--- src/rtl/systolic_ctrl.sv ---
// systolic_ctrl: weight-stationary systolic array sequencer.
// Loads a weight tile (LOAD_W), streams N skewed activation vectors
// (COMPUTE), then flushes the array (DRAIN) and pulses done.
// Ports: clk, reset (async, active-low), start/n_vec/reuse_w job request;
// busy/done status; w_rd_*/a_rd_* buffer reads; top_sel, pe_mux_ctrl,
// pe_weight_we PE controls; act_valid per row, res_valid per column.
// Optional: SA_CTRL_WREUSE_EN enables reuse_w (skip weight load).
module systolic_ctrl #(
  parameter int ROWS  = 4,
  parameter int COLS  = 4,
  parameter int VEC_W = 8
) (
  input  logic                    clk,
  input  logic                    reset,
  input  logic                    start,
  input  logic [VEC_W-1:0]        n_vec,
  input  logic                    reuse_w,
  output logic                    busy,
  output logic                    done,
  output logic                    w_rd_en,
  output logic [$clog2(ROWS)-1:0] w_rd_addr,
  output logic                    a_rd_en,
  output logic [VEC_W-1:0]        a_rd_addr,
  output logic                    top_sel,
  output logic                    pe_mux_ctrl,
  output logic                    pe_weight_we,
  output logic [ROWS-1:0]         act_valid,
  output logic [COLS-1:0]         res_valid
);

  localparam int AW = $clog2(ROWS);
  // t reaches N+ROWS+COLS-2 at most; one spare bit keeps it wrap-free
  localparam int TW = VEC_W + $clog2(ROWS + COLS) + 1;
  localparam logic [TW-1:0] LAST_LOAD  = TW'(ROWS - 1);
  localparam logic [TW-1:0] DRAIN_SPAN = TW'(ROWS + COLS - 2);
  localparam logic [TW-1:0] ONE        = TW'(1);

  typedef enum logic [2:0] {
    IDLE, LOAD_W, COMPUTE, DRAIN, DONE
  } state_t;

  state_t           state, state_nx;
  logic [TW-1:0]    t, t_nx;
  logic [VEC_W-1:0] n_q, n_nx;
  logic [TW-1:0]    n_ext;
  logic             use_reuse;

  assign n_ext = TW'(n_q);

`ifdef SA_CTRL_WREUSE_EN
  assign use_reuse = reuse_w;
`else
  logic unused_reuse_w;
  assign use_reuse      = 1'b0;
  assign unused_reuse_w = reuse_w;
`endif

  always_ff @(posedge clk or negedge reset) begin
    if (!reset) begin
      state <= IDLE;
      t     <= '0;
      n_q   <= '0;
    end else begin
      state <= state_nx;
      t     <= t_nx;
      n_q   <= n_nx;
    end
  end

  always_comb begin
    state_nx = state;
    t_nx     = t;
    n_nx     = n_q;
    unique case (state)
      IDLE: begin
        if (start) begin
          n_nx = n_vec;
          t_nx = '0;
          if (use_reuse) begin
            state_nx = (n_vec == '0) ? DONE : COMPUTE;
          end else begin
            state_nx = LOAD_W;
          end
        end
      end
      LOAD_W: begin
        if (t == LAST_LOAD) begin
          t_nx     = '0;
          state_nx = (n_q == '0) ? DONE : COMPUTE;
        end else begin
          t_nx = t + ONE;
        end
      end
      COMPUTE: begin
        // t runs on into DRAIN so the skew windows stay contiguous
        t_nx = t + ONE;
        if (t == n_ext - ONE) state_nx = DRAIN;
      end
      DRAIN: begin
        if (t == n_ext + DRAIN_SPAN) begin
          t_nx     = '0;
          state_nx = DONE;
        end else begin
          t_nx = t + ONE;
        end
      end
      DONE: begin
        t_nx     = '0;
        state_nx = IDLE;
      end
      default: begin
        t_nx     = '0;
        state_nx = IDLE;
      end
    endcase
  end

  always_comb begin
    busy         = (state != IDLE);
    done         = 1'b0;
    w_rd_en      = 1'b0;
    w_rd_addr    = '0;
    a_rd_en      = 1'b0;
    a_rd_addr    = '0;
    top_sel      = 1'b0;
    pe_mux_ctrl  = 1'b0;
    pe_weight_we = 1'b0;
    act_valid    = '0;
    res_valid    = '0;
    unique case (state)
      LOAD_W: begin
        // bottom row first so row r holds weight r after ROWS shifts
        w_rd_en      = 1'b1;
        w_rd_addr    = AW'(LAST_LOAD - t);
        top_sel      = 1'b1;
        pe_mux_ctrl  = 1'b1;
        pe_weight_we = (t == LAST_LOAD);
      end
      COMPUTE: begin
        a_rd_en   = 1'b1;
        a_rd_addr = t[VEC_W-1:0];
      end
      DONE: done = 1'b1;
      default: ;
    endcase
    if (state == COMPUTE || state == DRAIN) begin
      for (int r = 0; r < ROWS; r++) begin
        act_valid[r] = (t >= TW'(r)) && (t < TW'(r) + n_ext);
      end
      for (int c = 0; c < COLS; c++) begin
        res_valid[c] = (t >= TW'(ROWS + c)) &&
                       (t < TW'(ROWS + c) + n_ext);
      end
    end
  end

endmodule

--- config.mk ---
export PLATFORM = asap7
export DESIGN_NAME = systolic_ctrl
export DESIGN_NICKNAME = d
export VERILOG_FILES = /design/src/rtl/systolic_ctrl.sv
export SDC_FILE = /design/constraint.sdc
export NUM_CORES = 1
export LEC_CHECK = 0
export BUFFER_PORTS_ARGS = -buffer_cell BUFx2_ASAP7_75t_R
export CORE_ASPECT_RATIO = 1.2
export CORE_UTILIZATION = 35
export CORNER = TC
export CTS_CLUSTER_DIAMETER = 30
export DETAILED_ROUTE_END_ITERATION = 8
export GPL_TIMING_DRIVEN = 1
export MAX_ROUTING_LAYER = M5
export PLACE_DENSITY = 0.58
export SYNTH_ARGS = -nofsm -noshare
export SYNTH_HDL_FRONTEND = slang
export SYNTH_SLANG_ARGS = --single-unit
--- constraint.sdc ---
# times in ps, capacitances in fF
create_clock -name clk -period 420 [get_ports clk]
set_input_delay 84 -clock clk [delete_from_list [all_inputs] [get_ports clk]]
set_output_delay 84 -clock clk [all_outputs]
set_load 1 [all_outputs]
# --- Word-level counts from Yosys, hierarchy flattened ---
# Index checks and enable logic that the tools add are counted.
classes:
  multipliers: 0
  div_mod_pow: 0
  n_eq_ne: 11
  n_lt_le_gt_ge: 15
  n_reduce_logical: 13
  addsub: 10
  muxes: 18
  bitwise: 0
  shift: 0
op_table:
  columns: ["cell", "n"]
  rows:
  - ["less-than comparator 12 x 9 -> 1 bit", 7]
  - ["greater-or-equal comparator 12 x 3 -> 1 bit (second input constant)", 4]
  - ["one-hot mux 12 bit (4 select lines)", 1]
  - ["adder 3 x 8 -> 9 bit (first input constant)", 4]
  - ["2-to-1 mux 12 bit", 3]
  - ["greater-or-equal comparator 12 x 2 -> 1 bit (second input constant)", 2]
  - ["adder 2 x 8 -> 9 bit (first input constant)", 2]
  - ["2-to-1 mux 3 bit", 5]
  - ["adder 12 x 1 -> 12 bit (second input constant)", 1]
  - ["equality test 12 bit", 1]
  - ["equality test 12 x 2 -> 1 bit (second input constant)", 1]
  - ["equality test 12 x 9 -> 1 bit", 1]
  - ["greater-or-equal comparator 12 x 1 -> 1 bit (second input constant)", 1]
  - ["less-than comparator 12 x 8 -> 1 bit", 1]
  - ["one-hot mux 3 bit (4 select lines)", 1]
  - ["adder 1 x 8 -> 9 bit (first input constant)", 1]
  - ["subtractor 8 x 1 -> 9 bit (second input constant)", 1]
  - ["logical NOT 8 bit", 1]
  - ["2-to-1 mux 4 bit", 2]
  - ["2-to-1 mux 8 bit", 1]
  - ["inequality test 2 bit (second input constant)", 4]
  - ["logical AND 1 bit", 7]
  - ["equality test 3 x 2 -> 1 bit (second input constant)", 2]
  - ["2-to-1 mux 1 bit", 4]
  - ["9 further kinds", 9]
word_totals:
  mem_bits_ro: 0
  n_memories: 0
  regBits: 23
  latch_bits: 0
  output_inout_bits: 25
  mem_bits_rw: 0
  elab_cells: 70
  inputBits: 12

# --- Logic depth before layout (Yosys ltp) ---
# Gate-level depths: netlist of the first run.
depth:
  ltp_word: 4
  mapped_depth: 10

# --- Worst setup path before layout of the first run ---
# Ideal clock, no wire load.
synth_path:
  path_kind: "register to output"
  from: "register n_q[1]"
  to: "output res_valid[3]"
  arrival_ps: 338.5
  path_slack_ps: -2.5
  path_stages_with_launch: 10
  path_buffers: 1
  required_time_ps: 336.0
  path_cell_list: "DFFASRHQNx1 -> BUFx3 -> AND3x1 -> OR2x2 -> NAND2x1 -> AO33x2 -> AO21x1 -> AO22x1 -> MAJx2 -> OA211x2"
synth_via:
  elab_chain_len: 4
synth_rtl:
  columns: ["element", "line", "text"]
  rows:
  - ["from (decl)", "44", "logic [VEC_W-1:0] n_q, n_nx;"]
  - ["from (signal assigned)", "66", "n_q <= n_nx;"]
  - ["adder 3 x 8 -> 9 bit", "152", "(t < TW'(ROWS + c) + n_ext);"]
  - ["less-than comparator 12 x 9 -> 1 bit", "152", null]
  - ["logical AND 1 bit", "151", "res_valid[c] = (t >= TW'(ROWS + c)) &&"]
  - ["2-to-1 mux 4 bit", "146", "if (state == COMPUTE || state == DRAIN) begin"]
  - ["to (decl)", "28", "output logic [COLS-1:0] res_valid"]
# No other way between the ends.

# --- Worst setup path after layout of the first run ---
layout_path:
  from: "register n_q[1]"
  to: "output act_valid[1]"
layout_via:
  elab_chain_len: 4
layout_rtl:
  columns: ["element", "line", "text"]
  rows:
  - ["adder 1 x 8 -> 9 bit", "148", "act_valid[r] = (t >= TW'(r)) && (t < TW'(r) + n_ext);"]
  - ["less-than comparator 12 x 9 -> 1 bit", "148", null]
  - ["logical AND 1 bit", "148", null]
  - ["2-to-1 mux 4 bit", "146", null]
  - ["to (decl)", "27", "output logic [ROWS-1:0] act_valid,"]
# No other way between the ends.

==> Implementation_results.wiki, run 1 <==
{| class="wikitable"
! Metric !! Value
|-
| Portion of the post-synthesis area used by sequential elements || 15.63%
|-
| Critical Path Sink Type || primary output
|-
| Total number of placement rows || 50
|-
| Placed wire-length estimate || 1.172 mm
|-
| MaxCap Viol Count || 0
|-
| Post-layout net count || 612
|-
| Reported leakage power || 62.43 nW
|-
| Leading cell types by total area after synthesis || DFFASRHQNx1_ASAP7_75t_R (16%), AO21x1_ASAP7_75t_R (11%), NOR2x1_ASAP7_75t_R (5.3%)
|-
| Inserted Diodes || 0
|-
| Per-cell via count in the routed design || 7.087
|-
| Startpoint-to-endpoint class of the critical path || reg2out
|-
| Setup TNS || -519.6 ps
|-
| Worst reg-to-reg setup slack || 11 ps
|-
| Fraction of registers with async set/reset || 100.0%
|-
| Number of buffers on the longest clock path || 2
|-
| Detailed Route WL || 1.442 mm
|-
| Worst-case vdd ir drop || 3.377 mV
|-
| Wire length on M2 || 581 um
|-
| Final total power || 1.063 mW
|-
| Global-route wire length before repair || 2.286 mm
|-
| # IOs || 37
|-
| Fmax || 2024 MHz
|-
| CTS tree || built
|-
| Clock transition at the registers of the reported paths || 28 ps
|-
| Cell type with the largest total area after synthesis || DFFASRHQNx1_ASAP7_75t_R
|-
| Vias in the first global route || 4438
|-
| Syn avg cell area || 0.1104 um2
|-
| Starting Density || 36.09%
|-
| M4 WL post-DR || 82 um
|-
| Num CTS Buffers || 3
|-
| Pin count of the biggest net entering global routing || 24
|-
| Count of clock tree sinks || 23
|-
| Path type of the worst min-delay path || in2async
|-
| Area of the mapped netlist || 55.77 um2
|-
| Placed inst area || 65.90 um2
|-
| Final Hold Fails || 0
|-
| Worst slew pin tran || 103.5 ps
|-
| Wire length per cell || 2.063 um
|-
| List of most frequent post-synthesis cells || AO21x1_ASAP7_75t_R (69), BUFx2_ASAP7_75t_R (37), INVx1_ASAP7_75t_R (37), NOR2x1_ASAP7_75t_R (34), AND2x2_ASAP7_75t_R (33)
|-
| Post-synthesis register bit count || 23
|-
| Min Clock Period, post-route || 494.0 ps
|-
| Die Ht || 15.83 um
|-
| Launch point of the worst reg-to-reg path || t[1]$_DFFE_PN0P_
|-
| Root cell of the clock tree || BUFx4_ASAP7_75t_R
|-
| Cts-stage hold buffer count || 0
|-
| Final instance area || 67.36 um2
|-
| Power density normalized to cell area || 15790 mW/mm2
|-
| Reg2reg end || t[11]$_DFFE_PN0P_
|-
| Share of the clock period used by the worst path || 117.6%
|-
| Horiz. Die Dim || 13.52 um
|-
| Worst Setup Start Kind || flop
|-
| Total congestion overflow after global routing || 0
|-
| WL M3 || 758 um
|-
| Fin util || 43.58%
|-
| Buffers added on ports || 35
|-
| Slew HR || 67.66%
|-
| WP data arrival || 410 ps
|-
| Fillers || 812
|-
| Most used standard cell by instance count after synthesis || AO21x1_ASAP7_75t_R
|-
| Post-route setup slack || -74.04 ps
|-
| Share of layout cells above drive strength 1 || 45.58%
|-
| Post-detailed-route DRC marker count || 0
|-
| Critical path required time || 336 ps
|-
| Setup repair after global routing missed its margin || yes
|-
| Fraction of synthesized cell area taken by the top area cell type || 15.63%
|-
| Synth-to-Final Area Change || 20.78%
|-
| Number of endpoints failing setup at the final stage || 8
|-
| Area of the die || 214.0 um2
|-
| Setup Skew || 4.450 ps
|-
| Ys Warns || 1
|-
| Dominant synthesized flop cell || DFFASRHQNx1_ASAP7_75t_R
|-
| Number of detailed-route iterations in the first pass || 4
|-
| Number of pins exceeding their max-slew limit in the final report || 0
|-
| Gate count after technology mapping || 505
|-
| Clock latency on the worst-skew pair || 56 ps
|-
| Max H-tree Level || 1
|-
| Remaining number of nets flagged by the antenna check after routing || 0
|-
| Number of distinct standard cells referenced by the synthesized netlist || 38
|-
| Worst reg-to-reg path cell count || 9
|-
| Total core area || 154.5 um2
|-
| Initial detailed-routing violation count || 125
|-
| Violated checks || setup timing
|-
| Status || complete, but fails checks
|-
| Critical Path Fanout Max || 10
|-
| DR vias || 4954
|-
| GRT Total Usage || 10.66%
|-
| Global placer's final weighted congestion || 0.6516
|}
per-layer routing:
layer / track usage [%] / vias up / share of wire (%)
M7: - / - / 0
M6: - / 0 / 0
M5: 0.9773 / 0 / 1.3
M4: 1.037 / 20 / 5.7
M3: 17.57 / 211 / 53
M2: 19.65 / 2756 / 40
M1: - / 1967 / -
logic make-up (layout without fill, tap and decap cells):
group | Yosys count | after routing | share of synthesized area [%]
buf+inv | 84 | 156 | 9.412
simple gates | 186 | 186 | 30.25
other cells | 1 | 23 | 0.07843
flops | 23 | 23 | 15.63
xor+xnor | 26 | 26 | 7.477
compound gates | 173 | 173 | 34.33
fa+ha+maj | 12 | 12 | 2.824
worst max-delay path: stages (launching register included):
cell                     delay, ps
DFFASRHQNx1_ASAP7_75t_R         68
BUFx6f_ASAP7_75t_R              28
BUFx6f_ASAP7_75t_R              24
OR3x1_ASAP7_75t_R               32
OR2x2_ASAP7_75t_R               26
AO21x1_ASAP7_75t_R              21
OA21x2_ASAP7_75t_R              17
AO21x1_ASAP7_75t_R              21
OA211x2_ASAP7_75t_R             38
OR4x1_ASAP7_75t_R               34
AND5x1_ASAP7_75t_R              23
BUFx2_ASAP7_75t_R               19
cells in the final DEF (no fill, tap or decap), types with 4 or more instances in the layout:
cell type                netlist  layout
TIEHIx1_ASAP7_75t_R            1      23
AND2x2_ASAP7_75t_R            33      33
XNOR2x2_ASAP7_75t_R           18      18
OR4x1_ASAP7_75t_R              7       7
OA211x2_ASAP7_75t_R           17      17
BUFx2_ASAP7_75t_R             37      33
OR2x2_ASAP7_75t_R             20      20
AO32x1_ASAP7_75t_R             6       6
AND4x1_ASAP7_75t_R             9       9
OAI21x1_ASAP7_75t_R           12      12
AND3x1_ASAP7_75t_R            21      20
AO22x1_ASAP7_75t_R             7       5
BUFx3_ASAP7_75t_R              8      64
MAJx2_ASAP7_75t_R             12      12
DFFASRHQNx1_ASAP7_75t_R       23      23
NOR2x1_ASAP7_75t_R            34      34
INVx1_ASAP7_75t_R             37      35
AO21x1_ASAP7_75t_R            69      68
AOI22x1_ASAP7_75t_R            4       4
BUFx6f_ASAP7_75t_R             0      18
OR3x1_ASAP7_75t_R             30      30
OA21x2_ASAP7_75t_R            29      29
NAND2x1_ASAP7_75t_R           24      24
XOR2x2_ASAP7_75t_R             8       8
AO221x1_ASAP7_75t_R           12      12
what timing repair did:
action | 4_1_cts | 5_1_grt
setup endpoints to repair | 8 | 10
resized for setup | 7 | 7
setup buffers | 3 | 2
pin swaps | 2 | 0
cloned | 0 | 0
through the flow:
| stage | hold slack, ps | worst slack, ps | cells |
|---|---|---|---|
| after floorplan | 62.84 | 2.269 | 527 |
| after global placement | 81.32 | -13.55 | 690 |
| after detailed placement | 83.21 | -15.40 | 690 |
| after CTS | 40.93 | -71.38 | 697 |
| after global routing | 41.53 | -83.54 | 699 |
| final | 40.75 | -74.04 | 699 |
report_power, final:
group / switching [mW] / internal, mW
combinational: 0.436 / 0.477
clock: 0.0209 / 0.0230
sequential: 0.0270 / 0.0804
worst max path at each step:
stage                  startpoint           end  slack (ps)
2_1_floorplan  n_q[2]$_DFFE_PN0P_  act_valid[1]           2
3_3_place_gp   n_q[1]$_DFFE_PN0P_  res_valid[1]         -14
3_5_place_dp   n_q[1]$_DFFE_PN0P_  res_valid[1]         -15
4_1_cts        n_q[1]$_DFFE_PN0P_  res_valid[1]         -71
5_1_grt        n_q[1]$_DFFE_PN0P_  act_valid[1]         -84
6_report       n_q[1]$_DFFE_PN0P_  act_valid[1]         -74
area by class of cell:
type	count	area (um2)	area share, %
Multi-Input combinational cell	397	41.92	62.23
Timing Repair Buffer	115	10.63	15.78
Sequential cell	23	8.719	12.94
Tap cell	100	2.916	4.329
Inverter	37	1.662	2.468
Tie cell	23	1.006	1.494
Clock buffer	4	0.5103	0.7576
state kept, by name, summed over array words and instances, names as in the netlist:
signal and flops:
state 3, t 12, n_q 8
(Power assumes the default switching activity.)
==> run 2, diff against run 1 <==
- GPL_ROUTABILITY_DRIVEN: not set -> 0
- PLACE_DENSITY: 0.58 -> 0.57
- SETUP_SLACK_MARGIN: not set -> 50.0
- clock period: 420 -> 470 ps (I/O delays scaled with it)
==> run 2 against run 1 <==
Compared with the run above:
- the run still ends with setup timing unresolved
- hold slack improved by 8.7 ps
- final cell count decreased by 1.9%
- critical endpoint is now res_valid[1]
- highest routed layer unchanged
- via count increased by 0.28%
- setup slack improved by 40 ps
- sequential power decreased by 9%
- clock skew decreased by 0.66 ps
==> Implementation_results.wiki, run 2 (synthesis gave the netlist of run 1 again) <==
{| class="wikitable"
! Metric !! Value
|-
| Per-cell via count in the routed design || 7.242 (+2.2%)
|-
| WL M3 || 749 um (-1.2%)
|-
| Fillers || 837 (+3.1%)
|-
| Critical Path Sink Type || primary output
|-
| Post-layout net count || 599 (-2.1%)
|-
| Worst Setup Start Kind || flop
|-
| Cell seen most often among critical-path stages || OR3x1_ASAP7_75t_R
|-
| Setup repair after global routing missed its margin || yes
|-
| Starting Density || 36.09% (unchanged)
|-
| Placed inst area || 62.59 um2 (-5.0%)
|-
| Path type of the worst min-delay path || in2async
|-
| Registers with the most flip-flops || t (12), n_q (8), state (3)
|-
| Buffers added on ports || 35 (unchanged)
|-
| Worst reg-to-reg path cell count || 10 (+1)
|-
| Status || complete, but fails checks
|-
| Total core area || 154.5 um2 (unchanged)
|-
| Post-route setup slack || -33.73 ps (+40.31 ps)
|-
| Area occupied by multi-input gates || 42.03 um2 (+0.28%)
|-
| Min Clock Period, post-route || 503.7 ps
|-
| Power density normalized to cell area || 14030 mW/mm2 (-11%)
|-
| Most common cell after layout, fill and taps aside || AO21x1_ASAP7_75t_R
|-
| Root cell of the clock tree || BUFx4_ASAP7_75t_R
|-
| MaxCap Viol Count || 0 (unchanged)
|-
| Worst-case vdd ir drop || 2.986 mV (-12%)
|-
| Commonest cells after routing, fill and taps aside || AO21x1_ASAP7_75t_R (67), BUFx3_ASAP7_75t_R (55), INVx1_ASAP7_75t_R (37)
|-
| Vias in the first global route || 4455 (+0.38%)
|-
| Inserted Diodes || 0 (unchanged)
|-
| Reported leakage power || 59.90 nW (-4.0%)
|-
| Fmax || 1985 MHz
|-
| Cell Chain, Critical Path || BUFx6f > OA21x2 > OR3x1 > OR3x1 > OA211x2 > OA31x2 > AO22x2 > AO221x1 > AND4x1 > BUFx3
|-
| Synth-to-Final Area Change || 18.33%
|-
| Startpoint-to-endpoint class of the critical path || reg2out
|-
| Register name with the most flops || t
|-
| Total number of placement rows || 50 (unchanged)
|-
| Post-detailed-route DRC marker count || 0 (unchanged)
|-
| # IOs || 37 (unchanged)
|-
| Cell type of the slowest stage on the worst timing path || DFFASRHQNx1_ASAP7_75t_R
|-
| Critical Path Fanout Max || 8 (-2)
|-
| Final instance area || 65.99 um2 (-2.0%)
|-
| DR vias || 4968 (+0.28%)
|-
| Number of endpoints failing setup at the final stage || 8 (unchanged)
|-
| Horiz. Die Dim || 13.52 um (unchanged)
|-
| Remaining number of nets flagged by the antenna check after routing || 0 (unchanged)
|-
| Placed wire-length estimate || 1.129 mm (-3.7%)
|-
| CTS tree || built
|-
| Detailed Route WL || 1.454 mm (+0.83%)
|-
| Total area of sequential cells || 8.719 um2 (unchanged)
|-
| Cts-stage hold buffer count || 0 (unchanged)
|-
| Total congestion overflow after global routing || 0 (unchanged)
|-
| Number of buffers on the longest clock path || 2 (unchanged)
|-
| Max H-tree Level || 1 (unchanged)
|-
| Wire length per cell || 2.120 um (+2.7%)
|-
| WP data arrival || 410 ps (about the same)
|-
| Setup Skew || 3.790 ps (-0.6607 ps)
|-
| Final Hold Fails || 0 (unchanged)
|-
| Largest incremental delay on the critical path || 71 ps (+2 ps)
|-
| Initial detailed-routing violation count || 127 (+1.6%)
|-
| M4 WL post-DR || 87 um (+6.1%)
|-
| Slew HR || 67.89% (+0.22 points)
|-
| Share of layout cells above drive strength 1 || 44.37% (-1.2 points)
|-
| Clock transition at the registers of the reported paths || 28 ps (about the same)
|-
| GRT Total Usage || 10.65% (-0.013 points)
|-
| Number of flip-flops under the largest register name || 12 (unchanged)
|-
| Critical path required time || 376 ps (+40 ps)
|-
| Count of clock tree sinks || 23 (unchanged)
|-
| Worst slew pin tran || 102.8 ps (-0.7156 ps)
|-
| Violated checks || setup timing
|-
| Area of the die || 214.0 um2 (unchanged)
|-
| Wire length on M2 || 583 um (+0.34%)
|-
| Pin count of the biggest net entering global routing || 26 (+8.3%)
|-
| Setup TNS || -213.6 ps (+306.0 ps)
|-
| Number of pins exceeding their max-slew limit in the final report || 0 (unchanged)
|-
| Num CTS Buffers || 3 (unchanged)
|-
| Global-route wire length before repair || 2.243 mm (-1.9%)
|-
| Die Ht || 15.83 um (unchanged)
|-
| Number of detailed-route iterations in the first pass || 4 (unchanged)
|-
| Clock latency on the worst-skew pair || 55 ps (about the same)
|-
| Share of the clock period used by the worst path || 107.2%
|}
run 2: area by class of cell:
type / count / area share, %
clock buffers: 4 / 0.7733
well taps: 100 / 4.419
flip-flops and latches: 23 / 13.21
inverters: 37 / 2.452
tie cells: 23 / 1.525
repair buffers: 102 / 13.92
multi-input cells: 397 / 63.70
run 2: through the flow:
step                      total power [mW]  hold WS (ps)  utilization (%)  std cells  setup slack (ps)
final                               0.9260         49.48            42.70        686            -33.73
after global routing                0.9611         52.28            42.70        686            -40.49
after CTS                           0.9195         51.34            42.53        685            -32.35
after detailed placement            0.8371         82.46            40.50        656             15.05
after global placement              0.8309         81.56            40.50        656             18.23
after floorplan                     0.7233         72.84                -        527             45.73
run 2: report_power, final:
group / switching (mW) / total [mW] / internal, mW
combinational: 0.383 / 0.789 / 0.405
sequential: 0.0257 / 0.0976 / 0.0719
clock: 0.0189 / 0.0394 / 0.0205
total: 0.428 / 0.926 / 0.498
run 2: repair_timing:
action | 4_1_cts | 5_1_grt
setup buffers | 23 | 1
pin swaps | 19 | 5
gates cloned | 2 | 0
setup endpoints to repair | 10 | 10
gates resized for setup | 12 | 3
run 2: path summary, 6_finish.rpt:
check                                      from              endpoint  slack, ps
setup / recovery             n_q[1]$_DFFE_PN0P_          res_valid[1]        -34
hold / removal                            reset      t[0]$_DFFE_PN0P_         49
setup reg to reg               t[1]$_DFFE_PN0P_     t[11]$_DFFE_PN0P_         58
hold reg to reg            state[0]$_DFFE_PN0P_  state[2]$_DFFE_PN0P_         93
max in group asynchronous                 reset      t[7]$_DFFE_PN0P_        395
min in group clk                       n_vec[4]    n_q[4]$_DFFE_PN0P_         55
run 2: routing by layer:
metal  global-route usage, %  part of all wire [%]  vias to the layer above
M6                         -                     0                        0
M7                         -                     0                        -
M2                     18.74                    40                     2751
M1                         -                     -                     1941
M5                     1.622                   2.3                        0
M4                     1.018                   6.0                       31
M3                     17.83                    52                      245
run 2: critical path: cells and delay by family, from the launching register on:
family / cells / cell delay, ps
compound gates: 5 / 148
simple gates: 3 / 87
flops: 1 / 71
buf+inv: 2 / 45
==> run 3, diff against run 2 <==
- BUFFER_PORTS_ARGS: -buffer_cell BUFx2_ASAP7_75t_R -> -buffer_cell BUFx4_ASAP7_75t_R
==> run 3 against run 2 <==
Compared with the run above:
- the run still ends with setup timing unresolved
- maximum frequency shrank 0.61%
- non-clock buffer count grew 36
- core utilization grew 3.6 points
- clock-buffer cell count is the same
- cell area grew 8.4%
- routed wire length grew 6.8%
- global-route usage grew 0.67 points
- first-iteration DRC count grew 16%
- sequential power shrank 3.9%
- via count grew 6.1%
- sequential share of layout area shrank 1.0 points
- setup slack lost 3.1 ps
==> Implementation_results.wiki, run 3 (synthesis gave the netlist of run 1 again) <==
{| class="wikitable"
! Metric !! Value
|-
| Critical Path Fanout Max || 6 (-2)
|-
| Remaining number of nets flagged by the antenna check after routing || 0 (unchanged)
|-
| Worst-case vdd ir drop || 3.481 mV (+17%)
|-
| Buffers added on ports || 35 (unchanged)
|-
| Vias in the first global route || 4638 (+4.1%)
|-
| Count of clock tree sinks || 23 (unchanged)
|-
| Min Clock Period, post-route || 506.8 ps (+3.085 ps)
|-
| Worst Setup Start Kind || flop
|-
| Num CTS Buffers || 3 (unchanged)
|-
| Per-cell via count in the routed design || 7.303 (+0.85%)
|-
| Worst slew pin tran || 85.71 ps (-17.06 ps)
|-
| Critical Path Sink Type || primary output
|-
| Setup TNS || -182.5 ps (+31.09 ps)
|-
| Final total power || 1.051 mW (+14%)
|-
| MaxCap Viol Count || 0 (unchanged)
|-
| Die Ht || 15.83 um (unchanged)
|-
| # IOs || 37 (unchanged)
|-
| Registers with the most flip-flops || t (12), n_q (8), state (3)
|-
| Setup repair after global routing missed its margin || yes
|-
| WP data arrival || 413 ps (+3 ps)
|-
| Global-route wire length before repair || 2.383 mm (+6.2%)
|-
| Post-detailed-route DRC marker count || 0 (unchanged)
|-
| Initial detailed-routing violation count || 147 (+16%)
|-
| Slew HR || 73.22% (+5.3 points)
|-
| Detailed Route WL || 1.553 mm (+6.8%)
|-
| Starting Density || 36.09% (unchanged)
|-
| Launch point of the worst reg-to-reg path || t[1]$_DFFE_PN0P_
|-
| Commonest cells after routing, fill and taps aside || BUFx3_ASAP7_75t_R (77), AO21x1_ASAP7_75t_R (67), INVx1_ASAP7_75t_R (33), NOR2x1_ASAP7_75t_R (33), BUFx4_ASAP7_75t_R (33)
|-
| Cts-stage hold buffer count || 0 (unchanged)
|-
| CTS tree || built
|-
| Synth-to-Final Area Change || 28.23%
|-
| Total core area || 154.5 um2 (unchanged)
|-
| Share of the clock period used by the worst path || 107.8% (+0.66 points)
|-
| Reported leakage power || 69.13 nW (+15%)
|-
| Final Hold Fails || 0 (unchanged)
|-
| Placed wire-length estimate || 1.131 mm (+0.15%)
|-
| Wire length per cell || 2.151 um (+1.5%)
|-
| Number of buffers on the longest clock path || 2 (unchanged)
|-
| Inserted Diodes || 0 (unchanged)
|-
| Number of detailed-route iterations in the first pass || 4 (unchanged)
|-
| DR vias || 5273 (+6.1%)
|-
| Clock latency on the worst-skew pair || 55 ps (about the same)
|-
| Cell Count, Final, Fillers Out || 722 (+5.2%)
|-
| Total number of placement rows || 50 (unchanged)
|-
| Max H-tree Level || 1 (unchanged)
|-
| WL M3 || 806 um (+7.6%)
|-
| Worst reg-to-reg setup slack || 63 ps (+5 ps)
|-
| M4 WL post-DR || 134 um (+54%)
|-
| Root cell of the clock tree || BUFx4_ASAP7_75t_R
|-
| Share of layout cells above drive strength 1 || 48.55% (+4.2 points)
|-
| Violated checks || setup timing
|-
| Total congestion overflow after global routing || 0 (unchanged)
|-
| Clock transition at the registers of the reported paths || 27 ps (about the same)
|-
| Fmax || 1973 MHz (-0.61%)
|-
| Post-route setup slack || -36.82 ps (-3.085 ps)
|-
| Reg2reg end || t[11]$_DFFE_PN0P_
|-
| Launch point of the critical path || n_q[2]$_DFFE_PN0P_
|-
| Register name with the most flops || t
|-
| Worst Hold Slack || 42.98 ps (-6.500 ps)
|-
| Most common cell after layout, fill and taps aside || BUFx3_ASAP7_75t_R
|-
| Number of endpoints failing setup at the final stage || 7 (-1)
|-
| Fillers || 832 (-0.60%)
|-
| Capture point of the worst path || res_valid[1]
|-
| Status || complete, but fails checks
|-
| Setup slack after placement || 10.88 ps (-4.170 ps)
|-
| Number of flip-flops under the largest register name || 12 (unchanged)
|-
| Post-layout net count || 635 (+6.0%)
|-
| Horiz. Die Dim || 13.52 um (unchanged)
|-
| Power density normalized to cell area || 14700 mW/mm2 (+4.7%)
|-
| Cell count after placement || 655 (-0.15%)
|-
| Startpoint-to-endpoint class of the critical path || reg2out
|-
| Path type of the worst min-delay path || in2async
|-
| Critical path required time || 376 ps (about the same)
|-
| Area of the die || 214.0 um2 (unchanged)
|-
| Number of pins exceeding their max-slew limit in the final report || 0 (unchanged)
|-
| Wire length on M2 || 577 um (-1.0%)
|-
| Worst reg-to-reg path cell count || 11 (+1)
|-
| Pin count of the biggest net entering global routing || 26 (unchanged)
|-
| GRT Total Usage || 11.31% (+0.67 points)
|-
| Setup Skew || 4.212 ps (+0.4223 ps)
|}
==> run 3: worst min-delay path by stage <==
stage                             startpoint                  to  slack [ps]  depth (start not counted)
after floorplan                        reset  n_q[0]$_DFFE_PN0P_          73                          0
after global placement    n_q[2]$_DFFE_PN0P_  n_q[2]$_DFFE_PN0P_          81                          2
after detailed placement  n_q[2]$_DFFE_PN0P_  n_q[2]$_DFFE_PN0P_          83                          2
after CTS                              reset    t[1]$_DFFE_PN0P_          44                          1
after global routing                   reset    t[0]$_DFFE_PN0P_          43                          1
final                                  reset  n_q[2]$_DFFE_PN0P_          43                          1
==> run 3: final cells by class <==
cell class	instances	area (um2)	share of cell area, %
flip-flops and latches	23	8.719	12.19
clock buffers	4	0.5103	0.7136
inverters	37	1.866	2.610
well taps	100	2.916	4.077
tie cells	23	1.006	1.407
repair buffers	138	14.19	19.84
multi-input cells	397	42.31	59.16
==> run 3: power breakdown <==
group / internal (mW) / total (mW) / switching, mW / leakage, nW
combinational: 0.497 / 0.918 / 0.421 / 64.8
sequential: 0.0719 / 0.0938 / 0.0219 / 3.61
clock: 0.0205 / 0.0393 / 0.0188 / 0.665
total: 0.589 / 1.05 / 0.462 / 69.1
==> run 3: critical path: stages (launching register included) <==
cell	delay, ps
DFFASRHQNx1_ASAP7_75t_R	78
BUFx6f_ASAP7_75t_R	30
OA21x2_ASAP7_75t_R	20
OR3x1_ASAP7_75t_R	39
OR3x1_ASAP7_75t_R	32
OA211x2_ASAP7_75t_R	36
OA31x2_ASAP7_75t_R	27
AO22x2_ASAP7_75t_R	27
AO221x1_ASAP7_75t_R	30
AND4x1_ASAP7_75t_R	18
BUFx4f_ASAP7_75t_R	18
==> run 3: repair_timing <==
action / in CTS / in global routing
pin swaps: 44 / 32
gates cloned: 7 / 1
endpoints found under the hold margin: 0 / 0
endpoints found under the setup margin: 16 / 16
resized for setup: 38 / 19
setup buffers: 34 / 21
==> run 3: layer usage <==
layer / GRT usage, % / vias up / part of all wire [%]
M2: 20.31 / 2920 / 37
M1: - / 2013 / -
M6: - / 0 / 0
M7: - / - / 0
M5: 1.466 / 0 / 2.2
M3: 18.40 / 310 / 52
M4: 1.621 / 30 / 8.6
==> run 3: stage by stage <==
step / utilization, % / cell area, um2
2_1_floorplan: - / 56.85
3_5_place_dp: 41.18 / 63.64
5_1_grt: 46.27 / 71.51
3_3_place_gp: 41.18 / 63.64
4_1_cts: 44.57 / 68.88
6_report: 46.27 / 71.51
